**config.mk**
```make
export PLATFORM = asap7
export DESIGN_NAME = seg_scroll_ctrl
export DESIGN_NICKNAME = d
export VERILOG_FILES = /design/src/rtl/seg_pkg.sv /design/src/rtl/seg_scan_timer.sv /design/src/rtl/seg_scroll_ctrl.sv
export SDC_FILE = /design/constraint.sdc
export NUM_CORES = 1
export LEC_CHECK = 0
export BUFFER_PORTS_ARGS = -buffer_cell BUFx2_ASAP7_75t_R
export CORE_UTILIZATION = 40
export CORNER = TC
export CTS_CLUSTER_SIZE = 24
export DETAILED_ROUTE_END_ITERATION = 6
export GPL_ROUTABILITY_DRIVEN = 0
export PLACE_DENSITY = 0.64
export SLEW_MARGIN = 30
export SYNTH_ARGS = -nofsm -noshare
export SYNTH_HDL_FRONTEND = slang
export SYNTH_SLANG_ARGS = --single-unit
```
**constraint.sdc**
```tcl
# times in ps, capacitances in fF
create_clock -name clk -period 1400 [get_ports clk]
set_input_delay 140 -clock clk [delete_from_list [all_inputs] [get_ports clk]]
set_output_delay 140 -clock clk [all_outputs]
set_load 1 [all_outputs]
```
**src/rtl/seg_pkg.sv**
```systemverilog
// Shared encodings for the seven-segment scroll controller: FSM states,
// blank pattern, digit-enable table and a few common active-low glyphs.
package seg_pkg;

  localparam logic [1:0] ST_IDLE   = 2'd0;
  localparam logic [1:0] ST_LOAD   = 2'd1;
  localparam logic [1:0] ST_SCROLL = 2'd2;
  localparam logic [1:0] ST_HOLD   = 2'd3;

  localparam logic [7:0] SEG_BLANK = 8'hFF;

  // Entry p enables AN(7-p), active low: slot 0 is the leftmost digit.
  localparam logic [7:0][7:0] DIGIT_SEL = {
    8'hFE, 8'hFD, 8'hFB, 8'hF7, 8'hEF, 8'hDF, 8'hBF, 8'h7F
  };

  localparam logic [7:0] GLYPH_0 = 8'h03;
  localparam logic [7:0] GLYPH_H = 8'h91;
  localparam logic [7:0] GLYPH_E = 8'h61;
  localparam logic [7:0] GLYPH_L = 8'hE3;

endpackage

```
**src/rtl/seg_scan_timer.sv**
```systemverilog
// Digit scan prescaler: every SCAN_DIV clocks the digit slot index p
// advances 0..7 and wraps, independent of the controller state.
module seg_scan_timer #(
  parameter int SCAN_DIV = 262144
) (
  input  logic       clk,
  input  logic       rst,
  output logic [2:0] p_o
);

  localparam int CW = $clog2(SCAN_DIV);

  logic [CW-1:0] cnt_q, cnt_d;
  logic [2:0]    p_q, p_d;
  logic          wrap;

  always_comb begin
    wrap  = (cnt_q == CW'(SCAN_DIV - 1));
    cnt_d = wrap ? '0 : cnt_q + CW'(1);
    p_d   = wrap ? p_q + 3'd1 : p_q;
  end

  always_ff @(posedge clk) begin
    if (rst) begin
      cnt_q <= '0;
      p_q   <= '0;
    end else begin
      cnt_q <= cnt_d;
      p_q   <= p_d;
    end
  end

  assign p_o = p_q;

endmodule

```
**src/rtl/seg_scroll_ctrl.sv**
```systemverilog
// Message buffer, load/hold/scroll FSM and registered digit/segment drive
// for an 8-digit multiplexed seven-segment display.
module seg_scroll_ctrl
  import seg_pkg::*;
#(
  parameter int SCAN_DIV   = 262144,
  parameter int SCROLL_DIV = 33554432,
  parameter int MSG_MAX    = 16
) (
  input  logic                           clk,
  input  logic                           rst,
  input  logic                           wr_valid,
  output logic                           wr_ready,
  input  logic [7:0]                     wr_data,
  input  logic                           wr_last,
  input  logic                           start,
  input  logic                           pause,
  input  logic                           clr,
  input  logic                           dir,
  output logic [7:0]                     choose,
  output logic [7:0]                     led,
  output logic [1:0]                     state_o,
  output logic [$clog2(MSG_MAX+1)-1:0]   msg_len_o
);

  localparam int LW = $clog2(MSG_MAX + 1);
  localparam int AW = (MSG_MAX > 1) ? $clog2(MSG_MAX) : 1;
  localparam int IW = 6;  // holds offset + p up to 39 + 7
  localparam int DW = $clog2(SCROLL_DIV);

  logic [1:0]    state_q, state_d;
  logic [LW-1:0] wr_ptr_q, wr_ptr_d;
  logic [LW-1:0] len_q, len_d;
  logic [IW-1:0] offset_q, offset_d;
  logic [DW-1:0] scroll_cnt_q, scroll_cnt_d;
  logic [7:0]    buf_q [2**AW];
  logic [7:0]    buf_d [2**AW];
  logic [7:0]    choose_q, choose_d;
  logic [7:0]    led_q, led_d;
  logic [2:0]    p;
  logic [IW-1:0] virt_len;
  logic [IW-1:0] idx;
  logic          wr_en;

  function automatic logic [IW-1:0] next_offset(input logic [IW-1:0] off,
                                                input logic [IW-1:0] l,
                                                input logic          right);
    if (right) return (off == '0) ? l - IW'(1) : off - IW'(1);
    else       return (off == l - IW'(1)) ? '0 : off + IW'(1);
  endfunction

  seg_scan_timer #(.SCAN_DIV(SCAN_DIV)) u_scan (
    .clk (clk),
    .rst (rst),
    .p_o (p)
  );

  assign wr_ready = (state_q == ST_IDLE) || (state_q == ST_LOAD);
  assign wr_en    = wr_valid && wr_ready;
  assign virt_len = IW'(len_q) + IW'(8);

  always_comb begin
    state_d      = state_q;
    wr_ptr_d     = wr_ptr_q;
    len_d        = len_q;
    offset_d     = offset_q;
    scroll_cnt_d = scroll_cnt_q;
    buf_d        = buf_q;
    if (wr_en) buf_d[wr_ptr_q[AW-1:0]] = wr_data;
    if (clr) begin
      state_d      = ST_IDLE;
      wr_ptr_d     = '0;
      len_d        = '0;
      offset_d     = '0;
      scroll_cnt_d = '0;
    end else begin
      case (state_q)
        ST_IDLE, ST_LOAD: begin
          if (wr_en) begin
            wr_ptr_d = wr_ptr_q + LW'(1);
            if (wr_last || (wr_ptr_q == LW'(MSG_MAX - 1))) begin
              len_d    = wr_ptr_q + LW'(1);
              offset_d = '0;
              state_d  = ST_HOLD;
            end else begin
              state_d = ST_LOAD;
            end
          end
        end
        ST_HOLD: begin
          if (start && !pause) begin
            state_d      = ST_SCROLL;
            scroll_cnt_d = '0;
          end
        end
        default: begin
          // Pause takes priority over a coincident scroll tick.
          if (pause) begin
            state_d = ST_HOLD;
          end else if (scroll_cnt_q == DW'(SCROLL_DIV - 1)) begin
            scroll_cnt_d = '0;
            offset_d     = next_offset(offset_q, virt_len, dir);
          end else begin
            scroll_cnt_d = scroll_cnt_q + DW'(1);
          end
        end
      endcase
    end
  end

  always_comb begin
    idx = offset_q + IW'(p);
    if (idx >= virt_len) idx = idx - virt_len;
    choose_d = DIGIT_SEL[p];
    led_d    = SEG_BLANK;
    if (((state_q == ST_SCROLL) || (state_q == ST_HOLD)) && (idx < IW'(len_q)))
      led_d = buf_q[idx[AW-1:0]];
  end

  always_ff @(posedge clk) begin
    if (rst) begin
      state_q      <= ST_IDLE;
      wr_ptr_q     <= '0;
      len_q        <= '0;
      offset_q     <= '0;
      scroll_cnt_q <= '0;
      choose_q     <= SEG_BLANK;
      led_q        <= SEG_BLANK;
    end else begin
      state_q      <= state_d;
      wr_ptr_q     <= wr_ptr_d;
      len_q        <= len_d;
      offset_q     <= offset_d;
      scroll_cnt_q <= scroll_cnt_d;
      choose_q     <= choose_d;
      led_q        <= led_d;
    end
  end

  always_ff @(posedge clk) begin
    buf_q <= buf_d;
  end

  assign choose    = choose_q;
  assign led       = led_q;
  assign state_o   = state_q;
  assign msg_len_o = len_q;

endmodule
```
==> run metrics, run 1 <==
status finished, final reports clean; hold slack 58.3 ps; Max Freq 1.27 GHz; Setup Crit Path Kind flip-flop to flip-flop; CTS Buf Count 26; I/O pin count 40; Core ar. 379 um2; Critical Path End Type flip-flop; Setup violations, final 0; share of layout cells above drive strength 1 30.4%; Syn. warnings 1; slew margin rel. 39.6%; post-synthesis compound-gate area fraction 19.4%; Tot GR Track Use 7.89%; GR Overflow Total 0; CTS H-tree lvls 1; worst vdd ir 0.716 mV; clk buf depth 3; post-layout min period 786 ps; period utilisation layout 56.1%; # diodes 0; via count 10.3k; adder-cell share of the synthesized area 0.794%; cts repair resizes 0; full die area 463 um2; max incr delay on CP 99 ps; Worst path slowest cell DFFHQNx1; Die X 21.5 um; Seq/Total Area, Yosys 39.8%; clock sink count 208; DRT antenna net count 0; Clk Latency, worst-skew pair 99 ps; Syn Area/Cell 0.128 um2; RSZ-0062 raised after global routing no; Syn Nets 1210; WL per Instance 2.32 um; first-pass GRT wire length 4.80 mm; ys flop type DFFHQNx1; PD cells 2240 nW/um2; height of the die 21.5 um; CTS root buffer BUFx4; xor/xnor share of the synthesized area 4.12%; vias in the first global route 9124; Initial Util 40.2%; dpl hpwl 1.99 mm; top cell family by delay on the critical path simple AND/OR/NAND/NOR gates; final WL 3.09 mm; Setup TNS Final 0 ps; max-cap check violation count 0; Post-CTS Setup Bufs 0; Post-route DRC 0; Rows 72; Lkg Pwr 160 nW; DR iter-0 viols 242; CTS tree done; post-synthesis simple-gate area fraction 29.6%; clk slew on worst S/H paths 15 ps; worst slew pin tran 193 ps; Synth Register Bits 208; fin nets 1192; CP max FO 65; # port buffers 39; Hold-fix buffers, CTS 0; CP required 1482 ps; pin count of the biggest net entering global routing 66; synthesized area 152 um2; Syn-to-layout area delta 4.73%; Hold Vio Cnt, Final 0; largest family of logic cells by synthesized area simple AND/OR/NAND/NOR gates; worst path bufs/invs 2; DRT Pass-1 Iters 6; Worst Hold Class flip-flop to flip-flop; Max Slew Vio Count 0; Avg Vias per Cell 7.77; critical path cell sequence OR2x2 > FAx1 > INVx1 > FAx1 > OR2x2 > AND3x1 > OR4x1 > OA211x2 > OAI21x1 > BUFx3 > NAND2x1 > AO21x1 > OA211x2 > OR3x1 > NAND2x1; Crit path arrival time 868 ps; asr flop ratio synth 0%; startpoint types flip-flop; Clock Skew 5.82 ps; Gate Count Post-Synth 1190; library cells used by synthesis 38
## where the power goes
group	leakage, nW	switching, mW	internal, mW
Combinational	107	0.0121	0.0159
Sequential	45.0	0.00499	0.186
Clock	7.69	0.0618	0.0771
Total	160	0.0789	0.279
## cells in the mapped netlist (3+ instances only)
cell      number  area, um2
MAJx2          3      0.394
OR2x2         26       2.27
BUFx2         82       5.98
OR5x1          4      0.467
FAx1           4      0.816
OR3x1         60       5.25
AND3x1       108       9.45
NAND2x1      108       9.45
DFFHQNx1     208       60.7
AND2x2        39       3.41
AND5x1         9       1.05
OA211x2       31       3.62
INVx1         54       2.36
AND4x1         6      0.612
OR4x1         57       5.82
BUFx4f         4      0.467
XOR2x2        24       3.85
NOR2x1        83       7.26
OA21x2       128       13.1
XNOR2x2       13       2.08
AO21x1        90       7.87
AO32x1         3      0.350
OAI21x1       16       1.87
AOI21x1        4      0.467
BUFx3          7      0.612
AOI22x1        3      0.437
## final timing paths
| path | startpoint | end | slack (ps) | depth (start not counted) |
|---|---|---|---|---|
| hold reg to reg | u_scan.cnt_q[17]$_SDFF_PP0_ | u_scan.cnt_q[17]$_SDFF_PP0_ | 58 | 1 |
| setup / recovery | offset_q[0]$_SDFFE_PP0P_ | led[5]$_SDFF_PP1_ | 614 | 15 |
| hold / removal | u_scan.cnt_q[17]$_SDFF_PP0_ | u_scan.cnt_q[17]$_SDFF_PP0_ | 58 | 1 |
| setup reg to reg | offset_q[0]$_SDFFE_PP0P_ | led[5]$_SDFF_PP1_ | 614 | 15 |
## cell type report
type	count	area, um2
Clock buffer	42	5.95
Fill cell	1816	219
Inverter	54	2.36
Multi-Input combinational cell	834	82.2
Sequential cell	208	60.7
Tap cell	144	4.20
Timing Repair Buffer	48	4.27
## logic make-up after synthesis
family	Yosys count
DFF	208
xor gates and xnor gates	39
AOI/OAI and AO/OA	287
buffers and inverters	148
adders and majority gates	7
and+or+nand+nor	501
## state kept, by name, summed over array words and instances (netlist names)
signal / flops
scroll_cnt_q: 25
state_o: 2
msg_len_o: 5
choose: 8
offset_q: 6
led: 8
u_scan.cnt_q: 18
buf_q: 128
u_scan.p_o: 3
wr_ptr_q: 5
## through the flow
stage	cell area [um2]	power [mW]	std cells	utilization (%)	setup WS [ps]
after global placement	152	0.225	1281	40.2	645
after CTS	159	0.360	1328	42.0	617
final	160	0.358	1330	42.1	614
after global routing	160	0.368	1330	42.1	592
after detailed placement	153	0.225	1286	40.4	626
after floorplan	152	0.221	1190	-	758
## worst reg2reg max path, stage by stage (launching register included)
cell	delay, ps
DFFHQNx1	99
OR2x2	44
FAx1	84
INVx1	35
FAx1	47
OR2x2	38
AND3x1	20
OR4x1	38
OA211x2	53
OAI21x1	18
BUFx3	71
NAND2x1	103
AO21x1	44
OA211x2	32
OR3x1	32
NAND2x1	12
## layer usage
metal	up-vias	GRT usage (%)	routed length, um	part of all wire, %
M5	0	1.14	55	1.8
M1	4066	-	-	-
M7	-	0	0	0
M6	0	0	0	0
M2	5747	20.6	1370	44
M4	49	1.74	223	7.2
M3	477	15.0	1440	47
## cells in the final DEF, fill, tap and decap left out, drive strengths merged
| cell | instances |
|---|---|
| XNOR2 | 15 |
| BUF | 90 |
| AND4 | 6 |
| OR2 | 26 |
| NOR2 | 84 |
| AOI22 | 3 |
| OR4 | 57 |
| AOI21 | 4 |
| XOR2 | 24 |
| AO32 | 3 |
| MAJ | 3 |
| AND5 | 9 |
| OA211 | 31 |
| NAND2 | 108 |
| OA22 | 1 |
| AND3 | 108 |
| AO21 | 91 |
| AO211 | 1 |
| OA222 | 1 |
| AO221 | 2 |
| AOI211 | 1 |
| OA21 | 128 |
| OA31 | 1 |
| OR5 | 4 |
| DFFHQN | 208 |
| OAI22 | 2 |
| INV | 54 |
| OAI21 | 16 |
| AND2 | 39 |
| AO22 | 2 |
| OR3 | 60 |
| FA | 4 |
No activity file was read; power rests on OpenSTA's default activity.
==> run 2: changes to the inputs <==
--- a/config.mk
+++ b/config.mk
@@ -11,7 +11,7 @@
 export CTS_CLUSTER_SIZE = 24
 export DETAILED_ROUTE_END_ITERATION = 6
 export GPL_ROUTABILITY_DRIVEN = 0
-export PLACE_DENSITY = 0.64
+export PLACE_DENSITY = 0.66
 export SLEW_MARGIN = 30
 export SYNTH_ARGS = -nofsm -noshare
 export SYNTH_HDL_FRONTEND = slang
==> constraint.sdc (replaced) <==
# times in ps, capacitances in fF
create_clock -name clk -period 715 [get_ports clk]
set_input_delay 71.5 -clock clk [delete_from_list [all_inputs] [get_ports clk]]
set_output_delay 71.5 -clock clk [all_outputs]
set_load 1 [all_outputs]
==> run 2 against run 1 <==
Against the previous run:
- die area unchanged
- largest power group unchanged
- critical endpoint is now led[0]$_SDFF_PP1_
- sequential cell count is the same
- design area is essentially flat
- largest cell class unchanged
==> run metrics, run 2 (synthesis results as in run 1) <==
Cells after DPL 1293 (+0.54%); height of the die 21.5 um (unchanged); hold slack 12.2 ps (-46.2 ps); dpl hpwl 2.04 mm (+2.6%); Avg Vias per Cell 7.72 (-0.71%); Clock Skew 4.70 ps (-1.11 ps); cts repair resizes 0 (unchanged); Post-route DRC 0 (unchanged); Initial Util 40.2% (unchanged); I/O pin count 40 (unchanged); CTS root buffer BUFx4; WL per Instance 2.30 um (-0.95%); Post-CTS Setup Bufs 0 (unchanged); top cell family by delay on the critical path simple AND/OR/NAND/NOR gates; share of layout cells above drive strength 1 30.8% (+0.47 points); # port buffers 39 (unchanged); Max Slew Vio Count 0 (unchanged); Worst path slowest cell OA21x2; Rows 72 (unchanged); Final Util 42.1% (about the same); Global Route M2 Usage 20.0% (-0.54 points); commonest non-fill, non-tap cells in the layout 208 x DFFHQNx1, 128 x OA21x2, 108 x AND3x1, 108 x NAND2x1, 90 x AO21x1; via count 10.3k (-0.12%); DR WL M3 1.44 mm (-0.49%); M3 usage 15.3% (+0.30 points); clk slew on worst S/H paths 16 ps (about the same); GR Util M4 1.75% (+0.0085 points); Setup violations, final 0 (unchanged); DRT Pass-1 Iters 4 (-2); CTS tree done; max-cap check violation count 0 (unchanged); Hold-fix buffers, CTS 0 (unchanged); max FFs per register 128 (unchanged); CP required 795 ps (-687 ps); Die X 21.5 um (unchanged); Tot GR Track Use 7.87% (-0.023 points); startpoint types flip-flop; RSZ-0062 raised after global routing no; final WL 3.07 mm (-0.36%); R2R Setup Slk 73 ps (-542 ps); DRT antenna net count 0 (unchanged); post-layout min period 642 ps (-143 ps); PD cells 4410 nW/um2 (+96%); fin nets 1196 (+0.34%); Hold Vio Cnt, Final 0 (unchanged); status finished, final reports clean; CTS Buf Count 25 (-3.8%); GR Overflow Total 0 (unchanged); DR iter-0 viols 216 (-11%); period utilisation layout 89.9% (+34 points); first-pass GRT wire length 4.79 mm (-0.23%); Setup Crit Path Kind flip-flop to flip-flop; clock sink count 208 (unchanged); Lkg Pwr 159 nW (-0.52%); Largest regs buf_q: 128 flops, scroll_cnt_q: 25 flops, u_scan.cnt_q: 18 flops; DR WL M4 246 um (+10%); # diodes 0 (unchanged); worst vdd ir 1.55 mV (+120%); max incr delay on CP 65 ps (-34 ps); pin count of the biggest net entering global routing 50 (-24%); clk buf depth 3 (unchanged); Critical Path End Type flip-flop; vias in the first global route 9282 (+1.7%); Max Freq 1.56 GHz (+22%); Worst Hold Class primary input to flip-flop; worst path bufs/invs 3 (+1); worst slew pin tran 178 ps (-15.4 ps); Post-Layout Cell Count 1338 (+0.60%); Core ar. 379 um2 (unchanged); most common cell after layout, fill and taps aside DFFHQNx1; Clk Latency, worst-skew pair 96 ps (-3 ps); WL M2 1.33 mm (-2.6%); CTS H-tree lvls 1 (unchanged); CP max FO 25 (-62%); full die area 463 um2 (unchanged); Crit path arrival time 722 ps (-145 ps); critical path cell sequence OR2x2 > FAx1 > BUFx3 > INVx1 > FAx1 > OR2x2 > AND3x1 > OR4x1 > OA211x2 > OA21x2 > BUFx3 > NAND2x1 > AO21x1 > OA211x2 > OR3x1 > NAND2x1; slew margin rel. 44.4% (+4.8 points); Top reg by flops buf_q; Setup TNS Final 0 ps (unchanged); Syn-to-layout area delta 4.76% (about the same); busiest grt layer M2
[run 2: cell count changes in the layout (fill, tap and decap cells not counted), sizes merged]
cell	before	now
BUF	90	97
INV	54	55
[run 2: path summary, 6_finish.rpt]
path,start,to,cells after the start
worst max register to register,offset_q[0]$_SDFFE_PP0P_,led[0]$_SDFF_PP1_,16
worst min register to register,u_scan.cnt_q[17]$_SDFF_PP0_,u_scan.cnt_q[17]$_SDFF_PP0_,1
worst max-delay path,offset_q[0]$_SDFFE_PP0P_,led[0]$_SDFF_PP1_,16
worst min-delay path,start,state_o[0]$_SDFFE_PP0P_,3
[run 2: layer usage]
metal / vias up / part of all wire, %
M2: 5685 / 43
M7: - / 0
M4: 55 / 8.0
M5: 0 / 2.0
M6: 0 / 0
M3: 511 / 47
M1: 4076 / -
[run 2: worst min-delay path, stage by stage]
cell,delay [ps]
BUFx2,15
OAI21x1,16
AND3x1,19
[run 2: metrics by stage]
stage | total power [mW] | setup WS [ps] | instance area (um2)
2_1_floorplan | 0.433 | 73.4 | 152
3_3_place_gp | 0.440 | 91.2 | 154
3_5_place_dp | 0.440 | 84.7 | 154
4_1_cts | 0.708 | 81.9 | 160
5_1_grt | 0.722 | 60.0 | 160
6_report | 0.704 | 72.5 | 160
[run 2: where the power goes]
part | switching, mW | internal (mW)
Clock | 0.123 | 0.152
Combinational | 0.0236 | 0.0312
Sequential | 0.00965 | 0.365
[run 2: area by class of cell]
cell class / count / area (um2)
well taps: 144 / 4.20
inverters: 54 / 2.36
fillers: 1894 / 219
flip-flops and latches: 208 / 60.7
repair buffers: 53 / 4.13
clock inverters: 1 / 0.0729
multi-input cells: 834 / 82.2
clock buffers: 44 / 6.07
